**config.mk**
```make
export PLATFORM = asap7
export DESIGN_NAME = prim_range_dispatch
export DESIGN_NICKNAME = d
export VERILOG_FILES = /design/src/rtl/prim_range_dispatch_pkg.sv /design/src/rtl/prim_range_fifo.sv /design/src/rtl/prim_range_dispatch.sv
export SDC_FILE = /design/constraint.sdc
export NUM_CORES = 1
export LEC_CHECK = 0
export ABC_AREA = 1
export BUFFER_PORTS_ARGS = -buffer_cell BUFx2_ASAP7_75t_R
export CORE_MARGIN = 2
export CORE_UTILIZATION = 46
export CORNER = TC
export CTS_BUF_LIST = BUFx4_ASAP7_75t_R BUFx8_ASAP7_75t_R
export CTS_CLUSTER_SIZE = 24
export DETAILED_ROUTE_END_ITERATION = 12
export GPL_TIMING_DRIVEN = 0
export PLACE_DENSITY = 0.68
export SYNTH_ARGS = -nofsm -noshare
export SYNTH_HDL_FRONTEND = slang
export SYNTH_SLANG_ARGS = --single-unit
```
**constraint.sdc**
```tcl
# times in ps, capacitances in fF
create_clock -name clk -period 988 [get_ports clk]
set_input_delay 197.6 -clock clk [delete_from_list [all_inputs] [get_ports clk]]
set_output_delay 197.6 -clock clk [all_outputs]
set_load 0.5 [all_outputs]
```
**src/rtl/prim_range_dispatch_pkg.sv**
```systemverilog
// Shared types and constants for the leaf-range dispatcher.
// Widths here are the defaults the dispatcher parameters pick up.
package prim_range_dispatch_pkg;

   localparam int BVH_PRIMITIVE_INDEX_WIDTH  = 16;
   localparam int BVH_PRIMITIVE_AMOUNT_WIDTH = 4;
   localparam int PRIM_QUEUE_DEPTH           = 8;

   localparam logic [BVH_PRIMITIVE_INDEX_WIDTH-1:0] NULL_PRIMITIVE_INDEX = '1;

   typedef struct packed {
      logic [BVH_PRIMITIVE_INDEX_WIDTH-1:0]  start;
      logic [BVH_PRIMITIVE_AMOUNT_WIDTH-1:0] num;
   } PrimRange;

   typedef enum logic [1:0] {
      PDS_Idle,
      PDS_Active,
      PDS_Done
   } PrimDispatchState;

endpackage

```
**src/rtl/prim_range_fifo.sv**
```systemverilog
// Circular range buffer: two ordered writes and one read per cycle.
// Callers gate writes against the start-of-cycle count.
module prim_range_fifo #(
   parameter int DEPTH = 8,
   parameter int W     = 20,
   localparam int AW   = $clog2(DEPTH),
   localparam int CW   = $clog2(DEPTH) + 1
) (
   input  logic          clk,
   input  logic          resetn,
   input  logic          clr,
   input  logic          wr0_en,
   input  logic [W-1:0]  wr0_data,
   input  logic          wr1_en,
   input  logic [W-1:0]  wr1_data,
   input  logic          rd_en,
   output logic [W-1:0]  head,
   output logic [CW-1:0] count,
   output logic          empty
);

   logic [W-1:0]  mem_q [DEPTH];
   logic [W-1:0]  mem_d [DEPTH];
   logic [AW-1:0] wr_ptr_q, wr_ptr_d;
   logic [AW-1:0] rd_ptr_q, rd_ptr_d;
   logic [CW-1:0] count_q, count_d;
   logic [AW-1:0] wr_ptr_nxt;

   assign wr_ptr_nxt = wr_ptr_q + AW'(1);

   always_comb begin
      mem_d    = mem_q;
      wr_ptr_d = wr_ptr_q;
      rd_ptr_d = rd_ptr_q;
      count_d  = count_q;
      if (clr) begin
         wr_ptr_d = '0;
         rd_ptr_d = '0;
         count_d  = '0;
      end else begin
         if (wr0_en) mem_d[wr_ptr_q] = wr0_data;
         // slot 1 lands behind slot 0 only when slot 0 also wrote
         if (wr1_en) mem_d[wr0_en ? wr_ptr_nxt : wr_ptr_q] = wr1_data;
         wr_ptr_d = wr_ptr_q + AW'(wr0_en) + AW'(wr1_en);
         rd_ptr_d = rd_ptr_q + AW'(rd_en);
         count_d  = count_q + CW'(wr0_en) + CW'(wr1_en) - CW'(rd_en);
      end
   end

   always_ff @(posedge clk or negedge resetn) begin
      if (!resetn) begin
         for (int i = 0; i < DEPTH; i++) mem_q[i] <= '0;
         wr_ptr_q <= '0;
         rd_ptr_q <= '0;
         count_q  <= '0;
      end else begin
         mem_q    <= mem_d;
         wr_ptr_q <= wr_ptr_d;
         rd_ptr_q <= rd_ptr_d;
         count_q  <= count_d;
      end
   end

   assign head  = mem_q[rd_ptr_q];
   assign count = count_q;
   assign empty = (count_q == '0);

endmodule

```
**src/rtl/prim_range_dispatch.sv**
```systemverilog
// Queues leaf ranges from traversal and issues one primitive per handshake.
// Flags ray completion, near-full hold hint and sticky range loss.
module prim_range_dispatch
   import prim_range_dispatch_pkg::*;
#(
   parameter int PRIM_IDX_W  = BVH_PRIMITIVE_INDEX_WIDTH,
   parameter int PRIM_NUM_W  = BVH_PRIMITIVE_AMOUNT_WIDTH,
   parameter int QUEUE_DEPTH = PRIM_QUEUE_DEPTH
) (
   input  logic                  clk,
   input  logic                  resetn,
   input  logic                  start,
   input  logic [PRIM_IDX_W-1:0] range_start [2],
   input  logic [PRIM_NUM_W-1:0] range_num [2],
   input  logic                  bvh_finished,
   output logic                  prim_valid,
   output logic [PRIM_IDX_W-1:0] prim_index,
   output logic                  prim_last_in_range,
   input  logic                  prim_ready,
   output logic                  done,
   output logic                  almost_full,
   output logic                  overflow
);

   localparam int CW = $clog2(QUEUE_DEPTH) + 1;
   localparam int EW = PRIM_IDX_W + PRIM_NUM_W;
   localparam logic [PRIM_IDX_W-1:0] NullIdx = PRIM_IDX_W'(NULL_PRIMITIVE_INDEX);

   PrimDispatchState state_q, state_d;
   logic                  seen_busy_q, seen_busy_d;
   logic                  overflow_q, overflow_d;
   logic [PRIM_IDX_W-1:0] cur_idx_q, cur_idx_d;
   logic [PRIM_NUM_W-1:0] rem_q, rem_d;

   logic [EW-1:0]         head;
   logic [CW-1:0]         count;
   logic [CW-1:0]         free;
   logic                  fifo_empty;
   logic                  active, v0, v1, acc0, acc1, drop, hs, load;

   assign active = (state_q == PDS_Active) && !start;
   assign v0 = active && (range_num[0] != '0) && (range_start[0] != NullIdx);
   assign v1 = active && (range_num[1] != '0) && (range_start[1] != NullIdx);
   assign free = CW'(QUEUE_DEPTH) - count;
   assign acc0 = v0 && (free != '0);
   assign acc1 = v1 && (v0 ? (free >= CW'(2)) : (free != '0));
   assign drop = (v0 && !acc0) || (v1 && !acc1);

   assign hs = (rem_q != '0) && prim_ready && !start;
   // last-index handshake reloads from the head in the same edge
   assign load = !start && !fifo_empty &&
                 ((rem_q == '0) || (hs && rem_q == PRIM_NUM_W'(1)));

   prim_range_fifo #(
      .DEPTH (QUEUE_DEPTH),
      .W     (EW)
   ) u_fifo (
      .clk      (clk),
      .resetn   (resetn),
      .clr      (start),
      .wr0_en   (acc0),
      .wr0_data ({range_start[0], range_num[0]}),
      .wr1_en   (acc1),
      .wr1_data ({range_start[1], range_num[1]}),
      .rd_en    (load),
      .head     (head),
      .count    (count),
      .empty    (fifo_empty)
   );

   always_comb begin
      cur_idx_d = cur_idx_q;
      rem_d     = rem_q;
      if (start) begin
         cur_idx_d = '0;
         rem_d     = '0;
      end else if (load) begin
         cur_idx_d = head[EW-1 -: PRIM_IDX_W];
         rem_d     = head[PRIM_NUM_W-1:0];
      end else if (hs) begin
         cur_idx_d = cur_idx_q + PRIM_IDX_W'(1);
         rem_d     = rem_q - PRIM_NUM_W'(1);
      end
   end

   always_comb begin
      state_d     = state_q;
      seen_busy_d = seen_busy_q;
      overflow_d  = overflow_q;
      unique case (state_q)
         PDS_Idle: begin
         end
         PDS_Active: begin
            seen_busy_d = seen_busy_q | ~bvh_finished;
            overflow_d  = overflow_q | drop;
            // a range arriving this cycle must not be stranded
            if (seen_busy_q && bvh_finished && fifo_empty &&
                rem_q == '0 && !v0 && !v1)
               state_d = PDS_Done;
         end
         PDS_Done: begin
         end
         default: state_d = PDS_Idle;
      endcase
      if (start) begin
         state_d     = PDS_Active;
         seen_busy_d = 1'b0;
         overflow_d  = 1'b0;
      end
   end

   always_ff @(posedge clk or negedge resetn) begin
      if (!resetn) begin
         state_q     <= PDS_Idle;
         seen_busy_q <= 1'b0;
         overflow_q  <= 1'b0;
         cur_idx_q   <= '0;
         rem_q       <= '0;
      end else begin
         state_q     <= state_d;
         seen_busy_q <= seen_busy_d;
         overflow_q  <= overflow_d;
         cur_idx_q   <= cur_idx_d;
         rem_q       <= rem_d;
      end
   end

   assign prim_valid         = (rem_q != '0);
   assign prim_index         = cur_idx_q;
   assign prim_last_in_range = (rem_q == PRIM_NUM_W'(1));
   assign done               = (state_q == PDS_Done);
   assign almost_full        = (free < CW'(2));
   assign overflow           = overflow_q;

endmodule

```
==> impl_metrics.yaml <==
global_routing:
  grt_util_all_layers_pct: 10.5
  m3_usage_pct: 19.9
  busiest_layer: "M2"
  gr-usage-m2_pct: 25.5
  grt_pass1_wl_um: 8190
  grt_util_m4_pct: 3.91
  grt_overflow_total: 0
  grt_max_degree: 76
  grt_pass1_vias: 13100
timing:
  fin_crit_sh_pct: 53.8
  finalSetupViolations: 0
  worstMarginPinSlew_ps: 134
  max-slew-margin-rel_pct: 58.2
  fmax_ghz: 1.88
  tns_ps: 0
  fin_ws_ps: 456
  period_needed_ps: 532
  hold_viol: 0
  rsz0062_at_grt: "false"
  drv_slew: 0
  finalClockSkew_ps: 5.17
routing:
  drc_errors: 0
  vias: 15000
  via_per_inst: 7.31
  wirelength_um: 5600
  drtAntennaViolNets: 0
  drt_iter0_drc: 327
  wl_per_cell_um: 2.73
  dr.pass1.iters: 4
clock_network:
  postCtsSetupRepairBufs: 0
  cts.hold.buffers_added: 0
  cts.path.max_buffers: 2
  cts_max_level: 4
  cts_root_buf: "BUFx8"
  clock_latency_ps: 72
  cts_buffers: 17
  cts-resized-gates: 0
  clkTransAtPathRegs_ps: 19
  cts_tree: "built"
  clkSinkCount: 194
floorplanning:
  initial_core_util_pct: 46.9
  die_h_um: 25.4
  die_w_um: 25.4
  io_pins: 66
  rows: 78
  core_um2: 448
  dieArea_um2: 644
logic_synthesis:
  netlist_instances: 1645
  synth_cell_types: 32
  yosysWarnings: 1
  avgSynthCellArea_um2: 0.128
  async_flop_share_pct: 100
  synth_area_leaders: "DFFASRHQNx1, NAND2x1, NOR3x1"
  ys_ff_latch: 194
  yosysTopAreaCell: "DFFASRHQNx1"
  yosysMostFrequentCell: "NAND2x1"
  ys_seq_area_share_pct: 35.0
  synth.top_cells.by_count: "NAND2x1, INVx1, DFFASRHQNx1"
  synth_ff_type: "DFFASRHQNx1"
  synth_area_um2: 210
  synth_top_area_share_pct: 35.0
worst_setup_path:
  path_cells: "BUFx2 -> NAND2x1 -> NOR2x1 -> NAND2x1 -> OAI21x1 -> NOR2x1 -> NOR2x2 -> XOR2x2 -> FAx1 -> INVx1 -> FAx1 -> OR3x1 -> AND3x1"
  worstPathArrival_ps: 581
  start_kind: "input pin"
  critPathKind: "in -> reg"
  endpoint_kind: "register"
  slowest_stage: "XOR2x2"
  max_stage_delay_ps: 39
  crit_required_ps: 1037
  crit_buf_inv: 2
  cp_top_family: "simple AND/OR/NAND/NOR gates"
  crit_fanout: 9
place:
  portBuffers: 24
  pre_cts_ws_ps: 387
  gp_congestion: 0.624
  hpwl_um: 3980
power:
  power.total_mw: 1.28
  powerDensity_mw_per_mm2: 5540
  vdd_drop_max_mv: 2.24
  leakagePower_nw: 170
final_layout:
  fillers: 2377
  diodes: 0
  fin_util_pct: 51.5
  drive_gt1_share_pct: 23.7
  layout.nets: 1932
  area_growth_pct: 9.78
status:
  outcome: "complete, no violations"
flow_run:
  cap_violations: 0
hold_path:
  min_path_type: "reg -> reg"
-- final cells by class --
class	count	area, um^2	share of cell area [%]
buffer	140	11.3	4.89
timing repair buffer	27	3.13	1.36
tap	156	4.55	1.97
clock buffer	22	3.78	1.64
clock inverter	8	0.656	0.284
tie	194	8.49	3.68
inverter	228	10.0	4.33
multi-input combinational	1082	115	50.0
sequential	194	73.5	31.9
-- path summary, 6_finish.rpt --
check | slack [ps] | depth (start not counted) | from | to
worst max-delay path | 456 | 13 | range_start[25] | u_fifo.count[2]
worst min-delay path | 57 | 1 | seen_busy_q | seen_busy_q
worst max register to register | 537 | 11 | rem_q[2] | u_fifo.count[2]
worst min register to register | 57 | 1 | seen_busy_q | seen_busy_q
max in group asynchronous | 733 | 3 | resetn | u_fifo.mem_q[6]
min in group asynchronous | 142 | 2 | resetn | prim_index[13]
-- worst register-to-register path: stages (launching register included) --
cell and delay (ps):
DFFASRHQNx1 78, AND2x2 34, OA211x2 35, AND3x1 20, INVx1 26, BUFx2 53, XOR2x2 40, FAx1 32
INVx1 27, FAx1 38, OR3x1 25, AND3x1 24
-- placed cells by master (no fill, tap or decap), types with 2 or more instances in the layout --
cell,Yosys,layout
INVx1,226,226
DFFASRHQNx1,194,194
NOR2x1,121,121
TIEHIx1,1,194
OAI22x1,15,15
BUFx8,0,21
AND2x2,94,94
BUFx3,19,19
BUFx12f,4,4
NOR2x2,6,6
INVx3,0,2
OA21x2,57,57
BUFx2,116,139
OA211x2,2,2
AND3x1,27,27
NOR3x1,81,81
XOR2x2,8,8
INVx4,0,2
AND4x1,6,6
OR3x1,12,12
AOI21x1,22,22
AO21x1,129,129
NAND3x1,3,3
INVx2,2,4
FAx1,3,3
OAI21x1,38,38
NAND2x1,289,289
AOI22x1,80,80
BUFx24,0,3
NAND2x2,82,82
AO32x1,3,3
-- per-layer routing --
layer	vias up	wire length [um]
M3	1036	2610
M2	8432	2120
M5	4	108
M4	86	754
M1	5443	-
M7	-	0
M6	0	2
-- where the power goes --
group	total [mW]	switching, mW	internal, mW
sequential	0.396	0.0500	0.346
combinational	0.720	0.439	0.281
clock	0.163	0.0863	0.0770
-- state kept, by name, indices dropped and copies added (netlist names) --
| register | cells |
|---|---|
| seen_busy_q | 1 |
| u_fifo.rd_ptr_q | 3 |
| state_q | 2 |
| overflow | 1 |
| prim_index | 16 |
| u_fifo.wr_ptr_q | 3 |
| rem_q | 4 |
| u_fifo.mem_q | 160 |
| u_fifo.count | 4 |
-- logic make-up (layout without fill, tap and decap cells) --
family                     Yosys count  count (layout)  share of synthesized area [%]
and+or+nand+nor                    723             723                           35.5
adders and majority gates            3               3                          0.291
AOI/OAI and AO/OA                  347             347                           18.4
DFF                                194             194                           35.0
xor gates and xnor gates             9               9                          0.687
other                                1             194                         0.0208
buffers and inverters              368             425                           10.1
-- per-stage QoR --
stage               hold WS, ps  cell area [um^2]  cells
floorplan                  54.1               219   1838
global placement           56.0               225   2018
detailed placement         56.8               226   2021
CTS                        56.7               231   2051
global route               59.1               231   2051
finish                     57.2               231   2051
(Power assumes the default switching activity.)
